File: src/rtl/pc_seq_unit_pkg.sv
//------------------------------------------------------------------------------
// pc_pkg
// Shared definitions for the PC / exception sequencer:
//   - pc_src_e : next-PC source select encodings driven by the controller
//   - default reset, interrupt/illegal-op and exception vectors
//------------------------------------------------------------------------------
package pc_pkg;

   typedef enum logic [2:0] {
      PCS_SEQ   = 3'd0,
      PCS_BR    = 3'd1,
      PCS_J     = 3'd2,
      PCS_JR    = 3'd3,
      PCS_ILLOP = 3'd4,
      PCS_XADR  = 3'd5   // 6 and 7 also select the exception vector
   } pc_src_e;

   localparam logic [31:0] PC_RESET_VEC_DEF = 32'h8000_0000;
   localparam logic [31:0] PC_ILLOP_VEC_DEF = 32'h8000_0004;
   localparam logic [31:0] PC_XADR_VEC_DEF  = 32'h8000_0008;

endpackage

File: src/rtl/pc_seq_unit_if.sv
//------------------------------------------------------------------------------
// pc_seq_unit_if
// Bundles the controller/fetch-side signals of pc_seq_unit.
//   master : controller view (drives selects/targets/fetch_ready/irq_in)
//   slave  : pc_seq_unit view (drives pc, pc_plus_4, irq_take, epc,
//            advance, instret)
//------------------------------------------------------------------------------
interface pc_seq_unit_if #(
   parameter int unsigned ADDR_W = 32
);
   logic [2:0]        pc_src;
   logic              br_cond;
   logic [15:0]       imm16;
   logic [25:0]       jt;
   logic [ADDR_W-1:0] jr_target;
   logic              fetch_ready;
   logic              irq_in;

   logic [ADDR_W-1:0] pc;
   logic [ADDR_W-1:0] pc_plus_4;
   logic              irq_take;
   logic [ADDR_W-1:0] epc;
   logic              advance;
   logic [31:0]       instret;

   modport master (
      output pc_src, br_cond, imm16, jt, jr_target, fetch_ready, irq_in,
      input  pc, pc_plus_4, irq_take, epc, advance, instret
   );

   modport slave (
      input  pc_src, br_cond, imm16, jt, jr_target, fetch_ready, irq_in,
      output pc, pc_plus_4, irq_take, epc, advance, instret
   );
endinterface

File: src/rtl/pc_seq_unit_irq_latch.sv
//------------------------------------------------------------------------------
// pc_irq_latch
// Rising-edge detector plus sticky pending flag for the peripheral interrupt.
// Only instantiated when PC_IRQ_EN is defined.
//   clk     in  system clock
//   rst_n   in  asynchronous active-low reset
//   irq_i   in  interrupt level
//   take_i  in  interrupt accepted this cycle (clears pending)
//   pend_o  out interrupt pending
//------------------------------------------------------------------------------
module pc_irq_latch (
   input  logic clk,
   input  logic rst_n,
   input  logic irq_i,
   input  logic take_i,
   output logic pend_o
);
   logic irq_q;
   logic pend_q, pend_d;

   // A new edge arriving in the same cycle as a take must not be lost.
   always_comb begin
      pend_d = pend_q;
      if (irq_i && !irq_q) begin
         pend_d = 1'b1;
      end else if (take_i) begin
         pend_d = 1'b0;
      end
   end

   always_ff @(posedge clk or negedge rst_n) begin
      if (!rst_n) begin
         irq_q  <= 1'b0;
         pend_q <= 1'b0;
      end else begin
         irq_q  <= irq_i;
         pend_q <= pend_d;
      end
   end

   assign pend_o = pend_q;
endmodule

File: src/rtl/pc_seq_unit.sv
//------------------------------------------------------------------------------
// pc_seq_unit
// Program counter and exception sequencer: PC register, next-PC selection,
// interrupt capture with kernel-mode masking, EPC, fetch wait states and a
// retired-instruction counter.
//   clk    in  system clock, rising edge
//   reset  in  asynchronous active-low reset
//   bus    slave modport of pc_seq_unit_if (pc_src, br_cond, imm16, jt,
//          jr_target, fetch_ready, irq_in in; pc, pc_plus_4, irq_take, epc,
//          advance, instret out)
// Build option: PC_IRQ_EN enables interrupt capture; when undefined irq_in is
// ignored and irq_take is tied low.
//------------------------------------------------------------------------------
module pc_seq_unit
   import pc_pkg::*;
#(
   parameter int unsigned ADDR_W    = 32,
   parameter logic [31:0] RESET_VEC = PC_RESET_VEC_DEF,
   parameter logic [31:0] ILLOP_VEC = PC_ILLOP_VEC_DEF,
   parameter logic [31:0] XADR_VEC  = PC_XADR_VEC_DEF
) (
   input  logic          clk,
   input  logic          reset,
   pc_seq_unit_if.slave  bus
);
   localparam int unsigned MSB = ADDR_W - 1;
   localparam logic [ADDR_W-1:0] RST_PC = ADDR_W'(RESET_VEC);
   localparam logic [ADDR_W-1:0] ILL_PC = ADDR_W'(ILLOP_VEC);
   localparam logic [ADDR_W-1:0] XAD_PC = ADDR_W'(XADR_VEC);

   logic [ADDR_W-1:0] pc_q, pc_d;
   logic [ADDR_W-1:0] epc_q, epc_d;
   logic [31:0]       instret_q, instret_d;

   logic              sup;
   logic              advance;
   logic              irq_take;
   logic [ADDR_W-1:0] pc_plus_4;
   logic [MSB-1:0]    br_off;
   logic [MSB-1:0]    br_low;
   logic [ADDR_W-1:0] j_tgt;

   assign sup     = pc_q[MSB];
   assign advance = bus.fetch_ready;

   // All PC arithmetic stays below the supervisor bit so carries cannot flip it.
   assign pc_plus_4 = {sup, pc_q[MSB-1:0] + (MSB)'(4)};
   assign br_off    = {{(ADDR_W-19){bus.imm16[15]}}, bus.imm16, 2'b00};
   assign br_low    = pc_plus_4[MSB-1:0] + br_off;

`ifdef PC_IRQ_EN
   logic irq_pend;

   pc_irq_latch u_irq (
      .clk    (clk),
      .rst_n  (reset),
      .irq_i  (bus.irq_in),
      .take_i (irq_take),
      .pend_o (irq_pend)
   );

   // Kernel mode masks the interrupt; it stays pending until user mode.
   assign irq_take = advance & irq_pend & ~sup;
`else
   logic unused_irq_in;
   assign unused_irq_in = bus.irq_in;
   assign irq_take      = 1'b0;
`endif

   always_comb begin
      j_tgt        = '0;
      j_tgt[27:0]  = {bus.jt, 2'b00};
      j_tgt[MSB]   = sup;
   end

   always_comb begin
      pc_d      = pc_q;
      epc_d     = epc_q;
      instret_d = instret_q;
      if (advance) begin
         if (irq_take) begin
            // Interrupted instruction re-executes after return.
            pc_d  = ILL_PC;
            epc_d = pc_q;
         end else begin
            instret_d = instret_q + 32'd1;
            case (bus.pc_src)
               PCS_SEQ: pc_d = pc_plus_4;
               PCS_BR:  pc_d = bus.br_cond ? {sup, br_low} : pc_plus_4;
               PCS_J:   pc_d = j_tgt;
               // User code cannot raise its privilege through jr.
               PCS_JR:  pc_d = {sup & bus.jr_target[MSB], bus.jr_target[MSB-1:0]};
               PCS_ILLOP: begin
                  pc_d  = ILL_PC;
                  epc_d = pc_plus_4;
               end
               default: begin
                  pc_d  = XAD_PC;
                  epc_d = pc_plus_4;
               end
            endcase
         end
      end
   end

   always_ff @(posedge clk or negedge reset) begin
      if (!reset) begin
         pc_q      <= RST_PC;
         epc_q     <= '0;
         instret_q <= '0;
      end else begin
         pc_q      <= pc_d;
         epc_q     <= epc_d;
         instret_q <= instret_d;
      end
   end

   assign bus.pc        = pc_q;
   assign bus.pc_plus_4 = pc_plus_4;
   assign bus.irq_take  = irq_take;
   assign bus.epc       = epc_q;
   assign bus.advance   = advance;
   assign bus.instret   = instret_q;
endmodule

File: src/flat_wrapper.sv
// flat-port wrapper written by rule: the top's interface ports become plain ports
module pc_seq_unit_flat import pc_pkg::*;
#(
   parameter int unsigned ADDR_W    = 32,
   parameter logic [31:0] RESET_VEC = PC_RESET_VEC_DEF,
   parameter logic [31:0] ILLOP_VEC = PC_ILLOP_VEC_DEF,
   parameter logic [31:0] XADR_VEC  = PC_XADR_VEC_DEF
)
  (clk, reset, bus_pc_src, bus_br_cond, bus_imm16, bus_jt, bus_jr_target, bus_fetch_ready, bus_irq_in, bus_pc, bus_pc_plus_4, bus_irq_take, bus_epc, bus_advance, bus_instret);
  pc_seq_unit_if #(.ADDR_W(ADDR_W)) bus_i ();
  input  logic clk;
  input  logic reset;
  input wire logic [$bits(bus_i.pc_src)-1:0] bus_pc_src;
  input wire logic [$bits(bus_i.br_cond)-1:0] bus_br_cond;
  input wire logic [$bits(bus_i.imm16)-1:0] bus_imm16;
  input wire logic [$bits(bus_i.jt)-1:0] bus_jt;
  input wire logic [$bits(bus_i.jr_target)-1:0] bus_jr_target;
  input wire logic [$bits(bus_i.fetch_ready)-1:0] bus_fetch_ready;
  input wire logic [$bits(bus_i.irq_in)-1:0] bus_irq_in;
  output wire logic [$bits(bus_i.pc)-1:0] bus_pc;
  output wire logic [$bits(bus_i.pc_plus_4)-1:0] bus_pc_plus_4;
  output wire logic [$bits(bus_i.irq_take)-1:0] bus_irq_take;
  output wire logic [$bits(bus_i.epc)-1:0] bus_epc;
  output wire logic [$bits(bus_i.advance)-1:0] bus_advance;
  output wire logic [$bits(bus_i.instret)-1:0] bus_instret;
  assign bus_i.pc_src = bus_pc_src;
  assign bus_i.br_cond = bus_br_cond;
  assign bus_i.imm16 = bus_imm16;
  assign bus_i.jt = bus_jt;
  assign bus_i.jr_target = bus_jr_target;
  assign bus_i.fetch_ready = bus_fetch_ready;
  assign bus_i.irq_in = bus_irq_in;
  assign bus_pc = bus_i.pc;
  assign bus_pc_plus_4 = bus_i.pc_plus_4;
  assign bus_irq_take = bus_i.irq_take;
  assign bus_epc = bus_i.epc;
  assign bus_advance = bus_i.advance;
  assign bus_instret = bus_i.instret;
  pc_seq_unit #(.ADDR_W(ADDR_W), .RESET_VEC(RESET_VEC), .ILLOP_VEC(ILLOP_VEC), .XADR_VEC(XADR_VEC)) u_core (.clk(clk), .reset(reset), .bus(bus_i));
endmodule
File: config.mk
export PLATFORM = ihp-sg13g2
export DESIGN_NAME = pc_seq_unit_flat
export DESIGN_NICKNAME = d
export VERILOG_FILES = /design/src/rtl/pc_seq_unit_pkg.sv /design/src/rtl/pc_seq_unit_if.sv /design/src/rtl/pc_seq_unit_irq_latch.sv /design/src/rtl/pc_seq_unit.sv /design/src/flat_wrapper.sv
export SDC_FILE = /design/constraint.sdc
export NUM_CORES = 1
export LEC_CHECK = 0
export ABC_AREA = 1
export BUFFER_PORTS_ARGS = -buffer_cell sg13g2_buf_2
export CORE_ASPECT_RATIO = 1.75
export CORE_MARGIN = 20
export CORE_UTILIZATION = 51
export DETAILED_ROUTE_END_ITERATION = 12
export HOLD_SLACK_MARGIN = 0.02
export PLACE_DENSITY = 0.86
export SYNTH_ARGS = -nofsm -noshare
export SYNTH_HDL_FRONTEND = slang
export SYNTH_SLANG_ARGS = --single-unit
File: constraint.sdc
create_clock -name clk -period 7.2 [get_ports clk]
set_clock_uncertainty 0.2 [all_clocks]
set_input_delay 1.44 -clock clk [delete_from_list [all_inputs] [get_ports clk]]
set_output_delay 1.44 -clock clk [all_outputs]
set_load 0.005 [all_outputs]
File: ihp-sg13g2_excerpts/config.mk
# Some lines of ihp-sg13g2/config.mk
# The design's config.mk overrides what is set with ?=.
export DONT_USE_CELLS += \
sg13g2_lgcp_1 \
sg13g2_sighold \
sg13g2_slgcp_1 \
sg13g2_dfrbp_2
export IO_PLACER_V ?= Metal2
export IO_PLACER_H ?= Metal3
export CORE_MARGIN ?= 17.5
export PLACE_DENSITY ?= 0.65
export MIN_ROUTING_LAYER    ?= Metal2
export MAX_ROUTING_LAYER    ?= Metal5
File: ihp-sg13g2_excerpts/tech.lef
# Some lines of ihp-sg13g2/lef/sg13g2_tech.lef
LAYER Metal1
  TYPE ROUTING ;
  DIRECTION HORIZONTAL ;
  PITCH 0.42 ;
  WIDTH 0.16 ;
END Metal1
LAYER Metal2
  TYPE ROUTING ;
  DIRECTION VERTICAL ;
  PITCH 0.48 ;
  WIDTH 0.20 ;
END Metal2
LAYER Metal3
  TYPE ROUTING ;
  DIRECTION HORIZONTAL ;
  PITCH 0.42 ;
  WIDTH 0.20 ;
END Metal3
LAYER Metal4
  TYPE ROUTING ;
  DIRECTION VERTICAL ;
  PITCH 0.48 ;
  WIDTH 0.20 ;
END Metal4
LAYER Metal5
  TYPE ROUTING ;
  DIRECTION HORIZONTAL ;
  PITCH 0.42 ;
  WIDTH 0.20 ;
END Metal5
# Some lines of ihp-sg13g2/lef/sg13g2_stdcell.lef
SITE CoreSite
  CLASS CORE ;
  SIZE 0.48 BY 3.78 ;
END CoreSite
File: ihp-sg13g2_excerpts/setRC.tcl
# Some lines of ihp-sg13g2/setRC.tcl
# kohm/um and pF/um, for estimates until the routed wires are extracted.
set_layer_rc -layer Metal2 -resistance 2.53519E-03 -capacitance 1.69121E-04
set_layer_rc -layer Metal3 -resistance 1.54329E-03 -capacitance 1.82832E-04
set_layer_rc -layer Metal4 -resistance 6.31424E-04 -capacitance 1.66454E-04
set_layer_rc -layer Metal5 -resistance 6.84051E-04 -capacitance 8.57431E-05
set_wire_rc -signal -resistance 2.07259E-03 -capacitance 1.73072E-04
set_wire_rc -clock -resistance 2.48603E-03 -capacitance 1.44812E-04
File: ihp-sg13g2_excerpts/cells.lib
/* Excerpt of the cell library that the flow read, with its values unchanged. Cells: for some kinds
   of gate, the type with the most instances after synthesis of the first run. Some cells of the
   worst setup path after layout of the first run are included. Delay tables are given for some arcs
   of that path, cut to the rows and columns near its slews and loads. Everything else is left out.
   */
/* ihp-sg13g2/lib/sg13g2_stdcell_typ_1p20V_25C.lib */
library (sg13g2_stdcell_typ_1p20V_25C) {
  delay_model : table_lookup;
  capacitive_load_unit (1,pf);
  leakage_power_unit : "1pW";
  time_unit : "1ns";
  voltage_unit : "1V";
  input_threshold_pct_fall : 50;
  input_threshold_pct_rise : 50;
  nom_temperature : 25;
  nom_voltage : 1.2;
  output_threshold_pct_fall : 50;
  output_threshold_pct_rise : 50;
  slew_lower_threshold_pct_fall : 20;
  slew_lower_threshold_pct_rise : 20;
  slew_upper_threshold_pct_fall : 80;
  slew_upper_threshold_pct_rise : 80;
  operating_conditions (sg13g2_stdcell_typ_1p20V_25C) {
    process : 1;
    temperature : 25;
    voltage : 1.2;
  }
  lu_table_template (TIMING_DELAY_7x7ds1) {
    variable_1 : input_net_transition;
    variable_2 : total_output_net_capacitance;
  }
  cell (sg13g2_buf_2) {
    area : 9.072;
    pin (X) {
      direction : "output";
      function : "A";
      timing () {
        related_pin : "A";
        timing_sense : positive_unate;
        timing_type : combinational;
        cell_fall (TIMING_DELAY_7x7ds1) {
          index_1 ("0.0186, 0.0966, 0.174");
          index_2 ("0.001, 0.0468");
          values ( \
            "0.0610477, 0.122568", \
            "0.0973287, 0.160149", \
            "0.121182, 0.185907" \
          );
        }
      }
    }
    pin (A) {
      direction : "input";
      capacitance : 0.00261926;
    }
  }
  cell (sg13g2_dfrbpq_1) {
    area : 48.9888;
    cell_leakage_power : 510.516;
    pin (Q) {
      direction : "output";
      function : "IQ";
      timing () {
        related_pin : "CLK";
        timing_sense : non_unate;
        timing_type : rising_edge;
        cell_rise (TIMING_DELAY_7x7ds1) {
          index_1 ("0.0186, 0.0966");
          index_2 ("0.039, 0.0648, 0.108");
          values ( \
            "0.264872, 0.336742, 0.456284", \
            "0.303134, 0.374646, 0.494267" \
          );
        }
      }
    }
    pin (CLK) {
      direction : "input";
      capacitance : 0.00276968;
    }
    pin (D) {
      direction : "input";
      capacitance : 0.00141962;
    }
    pin (RESET_B) {
      direction : "input";
      capacitance : 0.00508666;
    }
    ff (IQ,IQN) {
      clear : "RESET_B'";
      clocked_on : "CLK";
      next_state : "D";
    }
  }
  cell (sg13g2_inv_1) {
    area : 5.4432;
    cell_leakage_power : 63.0032;
    pin (Y) {
      direction : "output";
      function : "!(A)";
    }
    pin (A) {
      direction : "input";
      capacitance : 0.00286745;
    }
  }
  cell (sg13g2_nand2_1) {
    area : 7.2576;
    cell_leakage_power : 81.2456;
    pin (Y) {
      direction : "output";
      function : "!(A*B)";
    }
    pin (A) {
      direction : "input";
      capacitance : 0.00288593;
    }
    pin (B) {
      direction : "input";
      capacitance : 0.00297812;
    }
  }
  cell (sg13g2_nand3b_1) {
    area : 12.7008;
    pin (Y) {
      direction : "output";
      function : "!(!A_N*B*C)";
      timing () {
        related_pin : "A_N";
        timing_sense : positive_unate;
        timing_type : combinational;
        cell_fall (TIMING_DELAY_7x7ds1) {
          index_1 ("0.0966, 0.174");
          index_2 ("0.001, 0.0234, 0.039");
          values ( \
            "0.107709, 0.245637, 0.339225", \
            "0.127132, 0.265134, 0.35891" \
          );
        }
      }
    }
    pin (A_N) {
      direction : "input";
      capacitance : 0.00222256;
    }
    pin (B) {
      direction : "input";
      capacitance : 0.00297309;
    }
    pin (C) {
      direction : "input";
      capacitance : 0.00298984;
    }
  }
  cell (sg13g2_nor2_1) {
    area : 7.2576;
    cell_leakage_power : 82.9235;
    pin (Y) {
      direction : "output";
      function : "!(A+B)";
    }
    pin (A) {
      direction : "input";
      capacitance : 0.00304068;
    }
    pin (B) {
      direction : "input";
      capacitance : 0.00291906;
    }
  }
  cell (sg13g2_nor3_2) {
    area : 16.3296;
    pin (Y) {
      direction : "output";
      function : "!(A+B+C)";
      timing () {
        related_pin : "C";
        timing_sense : negative_unate;
        timing_type : combinational;
        cell_rise (TIMING_DELAY_7x7ds1) {
          index_1 ("0.0186, 0.0966, 0.174, 0.3294");
          index_2 ("0.001, 0.0468");
          values ( \
            "0.0462979, 0.253526", \
            "0.0695274, 0.282839", \
            "0.0837911, 0.313448", \
            "0.103388, 0.372808" \
          );
        }
      }
    }
    pin (A) {
      direction : "input";
      capacitance : 0.00575969;
    }
    pin (B) {
      direction : "input";
      capacitance : 0.0057518;
    }
    pin (C) {
      direction : "input";
      capacitance : 0.00557185;
    }
  }
}
; ---- After elaboration in Yosys (flattened, before gate mapping)
; Index checks and enable logic that the tools add are counted.
[totals]
ff_bits = 96
latch_bits = 0
ramBits = 0
rom_bits = 0
input_bits = 82
output_inout_bits = 130
wordCells = 22
memories = 0
[op_classes]
add_sub_neg = 3
mul = 0
div = 0
order_cmp = 0
eq_ne = 4
shifts = 0
mux = 2
bitwise_logic = 5
n_reduce_logical = 4
[ops]
columns = operator, count
row1 = case mux 32 bit (5 select lines), 1
row2 = adder 32 x 1 -> 32 bit (second input constant), 1
row3 = adder 31 x 3 -> 31 bit (second input constant), 1
row4 = adder 31 bit, 1
row5 = two-way mux 31 bit, 1
row6 = equality test 3 x 2 -> 1 bit (second input constant), 2
row7 = NOT 1 bit, 4
row8 = AND reduction 4 bit, 1
row9 = OR reduction 4 bit, 1
row10 = equality test 3 x 1 -> 1 bit (second input constant), 1
row11 = equality test 3 bit (second input constant), 1
row12 = zero test 3 bit, 1
row13 = AND reduction 2 bit, 1
row14 = AND 1 bit, 1

; ---- Depth between registers and ports, before layout
; Gate-level depths: netlist of the first run.
[logic_depth]
ltp_word = 4
ltp_mapped = 35
depth_no_buf = 34

; ---- Worst setup path after synthesis of the first run
; OpenSTA, ideal clock, no wires.
[synth_path]
path_kind = input-to-reg
start = input bus_fetch_ready
end = register u_core.instret_q[31], in the netlist u_core.bus.instret[31]
setup_time_ns = 0.123
t_arrival_ns = 3.678
required_time_ns = 6.877
slack_ns = 3.199
path_stages = 21
path_buffers = 1
path_cell_list = buf_1 inv_1 nor3_2 nand2_2 nor2b_1 nand2_1 nor2b_2 nand2_2 nor2_2 nand3_1 nor3_2 nand3_1 nor3_2 nand2_1 nor2_2 and3_2 nand2_2 nor2b_2 nand3_1 nor2b_1 xor2_1
[synth_rtl]
columns = item, line
row1 = "start, declared", flat_wrapper.sv:18  ; input wire logic [$bits(bus_i.fetch_ready)-1:0] bus_fetch_ready;
row2 = "end signal, assigned", pc_seq_unit.sv:114  ; instret_q <= instret_d;
row3 = "end, declared", pc_seq_unit.sv:33  ; logic [31:0] instret_q, instret_d;

; ---- Worst setup path after layout of the first run
[layout_path]
start = register u_core.pc_q[2], in the netlist u_core.bus.pc[2]
end = output bus_pc_plus_4[30]
[layout_via]
elab_chain_len = 1
[layout_rtl]
columns = item, line
row1 = "start, declared", pc_seq_unit.sv:31  ; logic [ADDR_W-1:0] pc_q, pc_d;
row2 = "start signal, assigned", pc_seq_unit.sv:112  ; pc_q <= pc_d;
row3 = adder 31 x 3 -> 31 bit, pc_seq_unit.sv:47  ; assign pc_plus_4 = {sup, pc_q[MSB-1:0] + (MSB)'(4)};
row4 = "end, declared", flat_wrapper.sv:21  ; output wire logic [$bits(bus_i.pc_plus_4)-1:0] bus_pc_plus_4;
; No other way between the ends.

; ---- Use of the excerpt's cells after synthesis of the first run
[synth_cell_usage]
columns = cell, count, total_area_um2
row1 = nand2_1, 128, 929.0
row2 = inv_1, 115, 626.0
row3 = nor2_1, 97, 704.0
row4 = dfrbpq_1, 96, 4702.9
row5 = nor3_2, 7, 114.3
row6 = nand3b_1, 7, 88.9
row7 = buf_2, 1, 9.1
row8 = types not in the excerpt (21), 367, 3877.9
row9 = all cells, 818, 11052.1

; ---- Slew, load and delay along the final worst setup path of the first run
; Loads are pin plus wire capacitance. Wire resistance can move a delay away from a plain table lookup.
[layout_launch]
path_kind = reg-to-output
launch_clock_arrival_ns = 0.2899
[layout_path_arcs]
columns = cell, arc, edge_in_out, wire_delay_in_ns, in_slew_ns, output_load_pF, arc_delay_ns, out_arrival_ns
row1 = dfrbpq_1, CLK -> Q, rise -> rise, 0.0000, 0.0294, 0.0481, 0.2950, 0.5850
row2 = nand2_2, A -> Y, rise -> fall, 0.0009, 0.1996, 0.0197, 0.1251, 0.7109
row3 = nor3_2, C -> Y, fall -> rise, 0.0001, 0.0968, 0.0137, 0.1285, 0.8396
row4 = nand4_1, A -> Y, rise -> fall, 0.0002, 0.1255, 0.0252, 0.2954, 1.1352
row5 = nor3_2, C -> Y, fall -> rise, 0.0007, 0.3005, 0.0115, 0.1596, 1.2955
row6 = nand4_1, A -> Y, rise -> fall, 0.0001, 0.1406, 0.0234, 0.2877, 1.5833
row7 = nor3_2, C -> Y, fall -> rise, 0.0004, 0.2835, 0.0180, 0.1934, 1.7771
row8 = nand3_1, A -> Y, rise -> fall, 0.0003, 0.1750, 0.0072, 0.1320, 1.9094
row9 = nor2_1, B -> Y, fall -> rise, 0.0000, 0.1034, 0.0072, 0.0998, 2.0092
row10 = nand2_2, A -> Y, rise -> fall, 0.0001, 0.0875, 0.0156, 0.0840, 2.0934
row11 = nor2b_2, A -> Y, fall -> rise, 0.0002, 0.0665, 0.0185, 0.0987, 2.1922
row12 = nand2_2, A -> Y, rise -> fall, 0.0002, 0.0966, 0.0182, 0.0942, 2.2866
row13 = nor3_2, C -> Y, fall -> rise, 0.0002, 0.0750, 0.0188, 0.1452, 2.4319
row14 = nand3_1, A -> Y, rise -> fall, 0.0003, 0.1521, 0.0073, 0.1265, 2.5587
row15 = nand3b_1, A_N -> Y, fall -> fall, 0.0001, 0.1005, 0.0147, 0.1931, 2.7518
row16 = xor2_1, B -> X, fall -> rise, 0.0002, 0.1458, 0.0129, 0.1639, 2.9159
row17 = inv_1, A -> Y, rise -> fall, 0.0001, 0.1312, 0.0131, 0.0923, 3.0083
row18 = buf_2, A -> X, fall -> fall, 0.0001, 0.0684, 0.0148, 0.1028, 3.1113
[layout_capture]
t_arrival_ns = 3.1116
required_time_ns = 5.5600
slack_ns = 2.4484

==> results.cfg, run 1 <==
[status]
status = finished, violations left
violations = fanout limit

[worst_setup_path]
cp.required_ns = 5.56
end_kind = output pin
cpPeakStageDelay_ns = 0.30
cp-start-kind = flop
reg2reg_from = u_core.bus.pc[2]$_DFFE_PN0P_
crit_slowest_cell = dfrbpq_1
regToRegEndpoint = u_core.bus.pc[30]$_DFFE_PN0P_
reg2regPathDepth = 23
crit_top_cell = nor3_2
crit_arrival_ns = 3.11
reg2reg_slack_ns = 3.64
critPathLaunch = u_core.bus.pc[2]$_DFFE_PN0P_
crit_type = flop to output pin
cp_cell_sequence = nand2_2 -> nor3_2 -> nand4_1 -> nor3_2 -> nand4_1 -> nor3_2 -> nand3_1 -> nor2_1 -> nand2_2 -> nor2b_2 -> nand2_2 -> nor3_2 -> nand3_1 -> nand3b_1 -> xor2_1 -> inv_1 -> buf_2
path_max_fanout = 8
endpoint = bus_pc_plus_4[30]

[clock_network]
path_clk_slew_ns = 0.03
cts_buffer_depth = 2
clkLatencyLatePin_ns = 0.30
cts_inserted_buffers = 17
clock-sinks = 96
postCtsHoldBufs = 0
cts_resized = 0
post-cts-setup-buffers = 0
cts_tree = built
h-tree-depth = 4
root_buffer = buf_8

[global_route]
overflow = 0
grt_pass1_wl_mm = 43.0
grtUsageTotal_pct = 10.9
grt_max_degree = 17
antenna_found_initial = 0
first_global_vias = 6087

[pwr]
peakVddDrop_mv = 1.64
powerDensity_nw_per_um2 = 119
finalPower_w = 0.00164
leakage_nw = 529

[timing]
hold_viol = 0
worst_slew_pin_slew_ns = 0.429
fin_crit_ns = 4.75
setup_violations = 0
timing.setup.tns_ns = 0
drv_fanout = 1
rsz0062_at_grt = false
fmax_mhz = 210
fin_crit_sh_pct = 66.0
maxSlewHeadroom_pct = 82.9
maxSlewViolCount = 0

[die]
die_w_microns = 151
n_tap_cell = 0
die-area_sq_um = 35500
initial_core_util_pct = 52.7
core_sq_um = 21000
die_height_microns = 235
placementRows = 50
io_pins = 212

[detailed_routing]
drcViolationCount = 0
drt-vias-per-instance = 6.00
drt_iter0_markers = 421
wire_per_inst_microns = 27.2
vias = 6358
drt_first_pass_iters = 5
wl_mm = 28.9
postRouteAntennaNets = 0

[logic_synthesis]
synth.avg_cell_area_sq_um = 13.5
ys_warn_count = 1
synth-seq-cells = 96
synthCells = 818
synth_nets = 900
ys_seq_area_share_pct = 42.6
ys.flop_type = dfrbpq_1
synthDistinctLibCells = 28
synth_area_sq_um = 11100

[placement]
placed_area_sq_um = 13000
place_congestion = 0.616
io_buffers = 209
post-dp-hpwl_mm = 23.9

[worst_hold_path]
hold_class = flop to flop

[final_layout]
nets = 1144
layout-drive-gt1-share_pct = 24.2
area_growth_pct = 24.8
n_antenna_cell = 0
final_common_cell = buf_2
final_cell_mix = buf_2 (209), nand2_1 (128), inv_1 (115), nor2_1 (97), dfrbpq_1 (96)
fill_cells = 1108
final_area_sq_um = 13800

[flow_run]
drv_cap = 0
## state kept, by name, indices dropped and copies added, names as in the netlist
name / flops
u_core.bus.epc: 32
u_core.bus.instret: 32
u_core.bus.pc: 32
## layer usage
metal | GRT usage (%) | wire length, microns | vias to the layer above
Metal4 | 0 | 1230 | 2
Metal1 | - | - | 3235
Metal3 | 17.2 | 13200 | 212
Metal2 | 27.5 | 14500 | 2909
Metal5 | 0 | 38 | -
## cell usage after synthesis (all sizes together), types with 6 or more instances
cell type    n  area (sq um)
nand4        6          65.3
inv        115           626
a21oi       68           617
a22oi       33           358
xor2        16           232
nor3        15           187
nand2b      11          99.8
a221oi      20           290
nor2       102           758
o21ai       37           336
xnor2       39           566
nand2      142          1080
nor2b       16           156
dfrbpq      96          4700
nand3b       7          88.9
a21o        14           178
nand3       39           354
buf         35           272
## metrics by stage
| stage | util, % | setup slack (ns) | std cells | hold slack [ns] |
|---|---|---|---|---|
| 4_1_cts | 65.8 | 2.49 | 1060 | 0.0758 |
| 6_report | 65.8 | 2.45 | 1060 | 0.0755 |
| 3_3_place_gp | 62.3 | 2.85 | 1043 | 0.0679 |
| 3_5_place_dp | 62.3 | 2.82 | 1043 | 0.0671 |
| 5_1_grt | 65.8 | 2.13 | 1060 | 0.0847 |
| 2_1_floorplan | - | 3.20 | 818 | 0.0576 |
## report_power, final
group          switching [W]  internal [W]
logic               0.000177      0.000134
clock network       0.000164      0.000332
registers          0.0000359      0.000801
## worst min path at each step
stage	startpoint	endpoint	cells past startpoint
CTS	u_core.bus.pc[31]$_DFFE_PN1P_	u_core.bus.epc[31]$_DFFE_PN0P_	1
global placement	u_core.bus.instret[31]$_DFFE_PN0P_	u_core.bus.instret[31]$_DFFE_PN0P_	1
floorplan	u_core.bus.pc[31]$_DFFE_PN1P_	u_core.bus.epc[31]$_DFFE_PN0P_	1
detailed placement	u_core.bus.pc[31]$_DFFE_PN1P_	u_core.bus.epc[31]$_DFFE_PN0P_	1
finish	u_core.bus.pc[31]$_DFFE_PN1P_	u_core.bus.epc[31]$_DFFE_PN0P_	1
global route	u_core.bus.pc[31]$_DFFE_PN1P_	u_core.bus.epc[31]$_DFFE_PN0P_	1
## cells by family after synthesis
family | share of synthesized area [%]
and+or+nand+nor | 25.6
muxes | 0.328
buffers and inverters | 8.13
AOI/OAI and AO/OA | 16.1
xor gates and xnor gates | 7.22
other | 0.0657
DFF | 42.6
## critical path: cells and delay by family (launching register included)
| kind | cells | cell delay, ns |
|---|---|---|
| and+or+nand+nor | 14 | 2.17 |
| DFF | 1 | 0.30 |
| buffers and inverters | 2 | 0.19 |
| xor gates and xnor gates | 1 | 0.16 |
## cell type report
| cell class | count | area (sq um) | area share [%] |
|---|---|---|---|
| Tie cell | 1 | 7.26 | 0.0526 |
| Timing Repair Buffer | 260 | 2270 | 16.4 |
| Multi-Input combinational cell | 571 | 5450 | 39.5 |
| Inverter | 115 | 626 | 4.54 |
| Clock buffer | 17 | 749 | 5.43 |
| Sequential cell | 96 | 4700 | 34.1 |
Power figures use the tool's default switching activity.
==> run 2, diff against run 1 <==
Clock period 7.2 ns to 4.5 ns, I/O delays scaled along.
==> results.cfg, run 2 (synthesis gave the netlist of run 1 again) <==
[status]
status = finished, violations left
violations = fanout limit

[clock_network]
clock-sinks = 96
h-tree-depth = 4
postCtsHoldBufs = 0
path_clk_slew_ns = 0.03
clkLatencyLatePin_ns = 0.30
cts_buffer_depth = 2
root_buffer = buf_8
cts_tree = built
cts_inserted_buffers = 17

[final_layout]
multiInputGateArea_sq_um = 5450
layout-drive-gt1-share_pct = 24.2
n_antenna_cell = 0
final_common_cell = buf_2
final_cell_mix = buf_2 (209), nand2_1 (128), inv_1 (115), nor2_1 (97), dfrbpq_1 (96)
nets = 1148
area_growth_pct = 25.1
final_area_sq_um = 13800
seqCellArea_sq_um = 4700
fill_cells = 1063

[detailed_routing]
wire_per_inst_microns = 27.8
postRouteAntennaNets = 0
vias = 6278
wl_mm = 29.6
drt_first_pass_iters = 5
drt_iter0_markers = 384
drcViolationCount = 0
drt-vias-per-instance = 5.90

[placement]
place_congestion = 0.617
placed_area_sq_um = 13100
post-dp-hpwl_mm = 24.1
io_buffers = 209

[global_route]
grt_pass1_wl_mm = 43.9
overflow = 0
antenna_found_initial = 0
first_global_vias = 6086
grt_max_degree = 17
grtUsageTotal_pct = 11.2

[pwr]
leakage_nw = 534
powerDensity_nw_per_um2 = 191
peakVddDrop_mv = 3.62
finalPower_w = 0.00264

[timing]
fmax_mhz = 246
fin_crit_ns = 4.07
timing.setup.tns_ns = 0
maxSlewHeadroom_pct = 82.3
worst_slew_pin_slew_ns = 0.444
drv_fanout = 1
rsz0062_at_grt = false
fin_crit_sh_pct = 90.4
setup_violations = 0
maxSlewViolCount = 0
fin_hold_ws_ns = 0.0793
hold_viol = 0

[worst_setup_path]
cp.required_ns = 3.40
endpoint = bus_pc_plus_4[30]
crit_type = flop to output pin
reg2regPathDepth = 24
reg2reg_slack_ns = 1.07
crit_arrival_ns = 2.97
regToRegEndpoint = u_core.bus.instret[31]$_DFFE_PN0P_
cp-start-kind = flop
end_kind = output pin
reg2reg_from = u_core.bus.instret[0]$_DFFE_PN0P_
critPathLaunch = u_core.bus.pc[2]$_DFFE_PN0P_
path_max_fanout = 8

[die]
placementRows = 50
die-area_sq_um = 35500
initial_core_util_pct = 52.7
die_height_microns = 235
io_pins = 212
n_tap_cell = 0
core_sq_um = 21000
die_w_microns = 151

[flow_run]
drv_cap = 0

[worst_hold_path]
hold_class = flop to flop
-- run 2: cell count changes in the layout (fill, tap and decap cells not counted), sizes merged --
| cell | before | now |
|---|---|---|
| buf | 277 | 281 |
-- run 2: area by class of cell --
| type | count | share of cell area [%] |
|---|---|---|
| sequential | 96 | 34.0 |
| tie | 1 | 0.0525 |
| clock buffer | 17 | 5.42 |
| timing repair buffer | 264 | 16.6 |
| inverter | 115 | 4.53 |
| multi-input combinational | 571 | 39.4 |
-- run 2: metal layers --
metal / vias to the layer above / track usage, % / wire length, microns
Metal5: - / 0 / 0
Metal4: 0 / 0.170 / 1390
Metal3: 232 / 17.3 / 13300
Metal2: 2816 / 28.8 / 14900
Metal1: 3230 / - / -
-- run 2: what timing repair did --
action | CTS | global route
setup buffers | 0 | 3
endpoints found under the setup margin | 0 | 1
gates resized for setup | 0 | 0
-- run 2: how the worst min path moves through the flow --
stage / startpoint / endpoint / slack, ns / depth (start not counted)
3_3_place_gp: u_core.bus.instret[31]$_DFFE_PN0P_ / u_core.bus.instret[31]$_DFFE_PN0P_ / 0.07 / 1
6_report: u_core.bus.instret[31]$_DFFE_PN0P_ / u_core.bus.instret[31]$_DFFE_PN0P_ / 0.08 / 1
4_1_cts: u_core.bus.pc[31]$_DFFE_PN1P_ / u_core.bus.epc[31]$_DFFE_PN0P_ / 0.08 / 1
5_1_grt: u_core.bus.pc[31]$_DFFE_PN1P_ / u_core.bus.epc[31]$_DFFE_PN0P_ / 0.1 / 1
3_5_place_dp: u_core.bus.instret[31]$_DFFE_PN0P_ / u_core.bus.instret[31]$_DFFE_PN0P_ / 0.08 / 1
2_1_floorplan: u_core.bus.pc[31]$_DFFE_PN1P_ / u_core.bus.epc[31]$_DFFE_PN0P_ / 0.06 / 1
-- run 2: stage by stage --
step	setup slack (ns)	cells	util [%]
floorplan	1.04	818	-
global placement	0.713	1044	62.3
detailed placement	0.642	1044	62.3
CTS	0.288	1061	65.9
global route	0.114	1064	66.0
finish	0.431	1064	66.0
-- run 2: power by group --
group | internal, W | switching [W]
clock network | 0.000532 | 0.000269
registers | 0.00128 | 0.0000569
logic | 0.000214 | 0.000285
-- run 2: critical path: stages, from the launching register on --
cell      delay (ns)
dfrbpq_1        0.28
nand2_2         0.12
nor3_2          0.12
nand4_1         0.29
nor3_2          0.17
nand4_1         0.14
buf_4           0.11
nor3_2          0.13
nand3_1         0.12
nor2_1          0.11
nand2_2         0.10
nor2b_2         0.10
nand2_2         0.10
nor3_2          0.14
nand3_1         0.13
nand3b_1        0.18
xor2_1          0.16
inv_1           0.09
buf_2           0.10
==> run 3, diff against run 2 <==
Settings changed: SYNTH_HIERARCHICAL set to 1.
==> results.cfg, run 3 <==
[status]
status = finished, violations left
violations = fanout limit

[worst_setup_path]
regToRegEndpoint = u_core/bus.pc[27]$_DFFE_PN0P_
cp.required_ns = 3.40
crit_type = flop to output pin
cp_cell_sequence = nand3_1 -> nor2_2 -> nand3_1 -> nor2_2 -> nand3_1 -> nor2_2 -> nand3_1 -> nor3_2 -> nand3_1 -> buf_4 -> nor4_2 -> nand2_2 -> nor2_2 -> nand3_1 -> nor2_2 -> inv_1 -> nor2b_1 -> xnor2_1 -> inv_1 -> buf_2
path_max_fanout = 6
cp-start-kind = flop
reg2reg_from = u_core/bus.pc[3]$_DFFE_PN0P_
crit_arrival_ns = 3.12
end_kind = output pin
crit_top_cell = nand3_1
crit_slowest_cell = dfrbpq_1
reg2reg_slack_ns = 1.01
cpPeakStageDelay_ns = 0.25
reg2regPathDepth = 25

[detailed_routing]
drt-vias-per-instance = 5.91
dr_wl_metal4_mm = 1.51
wire_per_inst_microns = 27.1
wl_mm = 28.8
routed.top_layer = Metal4
drcViolationCount = 0
wl_metal2_mm = 15.3
postRouteAntennaNets = 0
drt_first_pass_iters = 5
vias = 6291
routed-wl-metal3_mm = 12.0
drt_iter0_markers = 502

[placement]
placed_area_sq_um = 13100
place_congestion = 0.608
io_buffers = 209
post-dp-hpwl_mm = 24.0

[die]
initial_core_util_pct = 52.7
placementRows = 50
core_sq_um = 21000
die-area_sq_um = 35500
die_height_microns = 235
die_w_microns = 151
n_tap_cell = 0
io_pins = 212

[worst_hold_path]
min_path_cells = 1
min_from = u_core/bus.instret[31]$_DFFE_PN0P_
min_to = u_core/bus.instret[31]$_DFFE_PN0P_
hold_class = flop to flop

[clock_network]
root_buffer = buf_8
cts_buffer_depth = 2
cts_inserted_buffers = 17
clock-sinks = 96
postCtsHoldBufs = 0
cts_tree = built
clkLatencyLatePin_ns = 0.30
path_clk_slew_ns = 0.03
h-tree-depth = 4

[flow_run]
drv_cap = 0

[timing]
setup_violations = 0
maxSlewViolCount = 0
worst_slew_pin_slew_ns = 0.547
maxSlewHeadroom_pct = 78.2
fin_crit_ns = 4.22
drv_fanout = 1
fin_hold_ws_ns = 0.0806
fin_crit_sh_pct = 93.7
fmax_mhz = 237
hold_viol = 0

[pwr]
peakVddDrop_mv = 3.13
power.switching_w = 0.000592
combPwrFrac_pct = 18.6
leakage_nw = 517
netSwitchingFraction_pct = 22.6
seq_power_share_pct = 51.2
powerDensity_nw_per_um2 = 189
power.share.clock_pct = 30.2
intPower_w = 0.00203

[final_layout]
nets = 1149
final_cell_mix = buf_2 (209), inv_1 (117), nand2_1 (109), nor2_1 (99), dfrbpq_1 (95)
final_area_sq_um = 13900
area_growth_pct = 25.8
utilization_pct = 66.3
final_common_cell = buf_2
layout-drive-gt1-share_pct = 24.2
n_antenna_cell = 0

[global_route]
first_global_vias = 6100
grtUsageTotal_pct = 11.0
antenna_found_initial = 0
overflow = 0
grt_pass1_wl_mm = 43.1
grt_max_degree = 17

[logic_synthesis]
synthTopCellsByArea = dfrbpq_1 (43%), nand2_1 (7.2%), nor2_1 (6.5%)
ys.flop_type = dfrbpq_1
ys_seq_area_share_pct = 42.6
yosysTopAreaCell = dfrbpq_1
synth_top_area_share_pct = 42.6
ys_warn_count = 4
post-synth-top-count-cell = inv_1
synth_area_sq_um = 11000
yosys-top-cells-count = inv_1 (117), nand2_1 (109), nor2_1 (99)
synth_nets = 892
synth-seq-cells = 96
synth.avg_cell_area_sq_um = 13.6
synthDistinctLibCells = 30
synthCells = 810
## run 3: final cells by class
class | instances | area (sq um)
fill | 1116 | 7060
inverter | 118 | 644
tie | 1 | 7.26
clock buffer | 17 | 749
sequential | 96 | 4700
multi-input combinational | 564 | 5450
timing repair buffer | 269 | 2340
## run 3: layer usage
| metal | up-vias | GRT usage, % |
|---|---|---|
| Metal5 | - | 0 |
| Metal4 | 0 | 0.405 |
| Metal3 | 232 | 15.7 |
| Metal2 | 2803 | 29.6 |
| Metal1 | 3256 | - |
## run 3: worst max-delay path by stage
stage | startpoint | to | slack (ns) | depth (start not counted)
floorplan | u_core/bus.pc[2]$_DFFE_PN0P_ | bus_pc_plus_4[30] | 1.09 | 19
global placement | u_core/bus.pc[2]$_DFFE_PN0P_ | bus_pc_plus_4[30] | 0.49 | 19
detailed placement | u_core/bus.pc[2]$_DFFE_PN0P_ | bus_pc_plus_4[30] | 0.41 | 19
CTS | u_core/bus.pc[2]$_DFFE_PN0P_ | bus_pc_plus_4[30] | 0.05 | 19
global route | u_core/bus.pc[2]$_DFFE_PN0P_ | bus_pc_plus_4[30] | -0.006 | 20
finish | u_core/bus.pc[3]$_DFFE_PN0P_ | bus_pc_plus_4[30] | 0.28 | 20
## run 3: power by group through the flow
| stage | Clock, W | Combinational (W) | Sequential [W] |
|---|---|---|---|
| floorplan | 0 | 0.000259 | 0.00134 |
| global placement | 0 | 0.000474 | 0.00135 |
| detailed placement | 0 | 0.000486 | 0.00135 |
| CTS | 0.000802 | 0.000489 | 0.00134 |
| global route | 0.000835 | 0.000545 | 0.00135 |
| finish | 0.000791 | 0.000488 | 0.00134 |
## run 3: critical path, delay by kind of cell (launching register included)
kind | cells | cell delay (ns)
simple gates | 15 | 2.03
buf+inv | 4 | 0.35
flops | 1 | 0.25
xor+xnor | 1 | 0.18
## run 3: logic make-up after synthesis
logic type | after synthesis | synth area share [%]
buf+inv | 149 | 8.02
xor+xnor | 52 | 6.83
other cells | 1 | 0.0657
simple gates | 349 | 26.3
flops | 96 | 42.6
mux | 4 | 0.657
compound gates | 159 | 15.5
## run 3: per-stage QoR
| stage | power, W | instances | TNS [ns] | setup WS [ns] |
|---|---|---|---|---|
| after global routing | 0.00273 | 1065 | -0.00550 | -0.00550 |
| final | 0.00262 | 1065 | 0 | 0.281 |
| after CTS | 0.00263 | 1055 | 0 | 0.0489 |
| after detailed placement | 0.00184 | 1038 | 0 | 0.409 |
| after global placement | 0.00182 | 1038 | 0 | 0.493 |
| after floorplan | 0.00160 | 810 | 0 | 1.09 |
## run 3: repair_timing
action                     4_1_cts  5_1_grt
setup endpoints to repair        0        2
resized for setup                0        1
setup buffers                    0       10
hold endpoints to repair         0        0
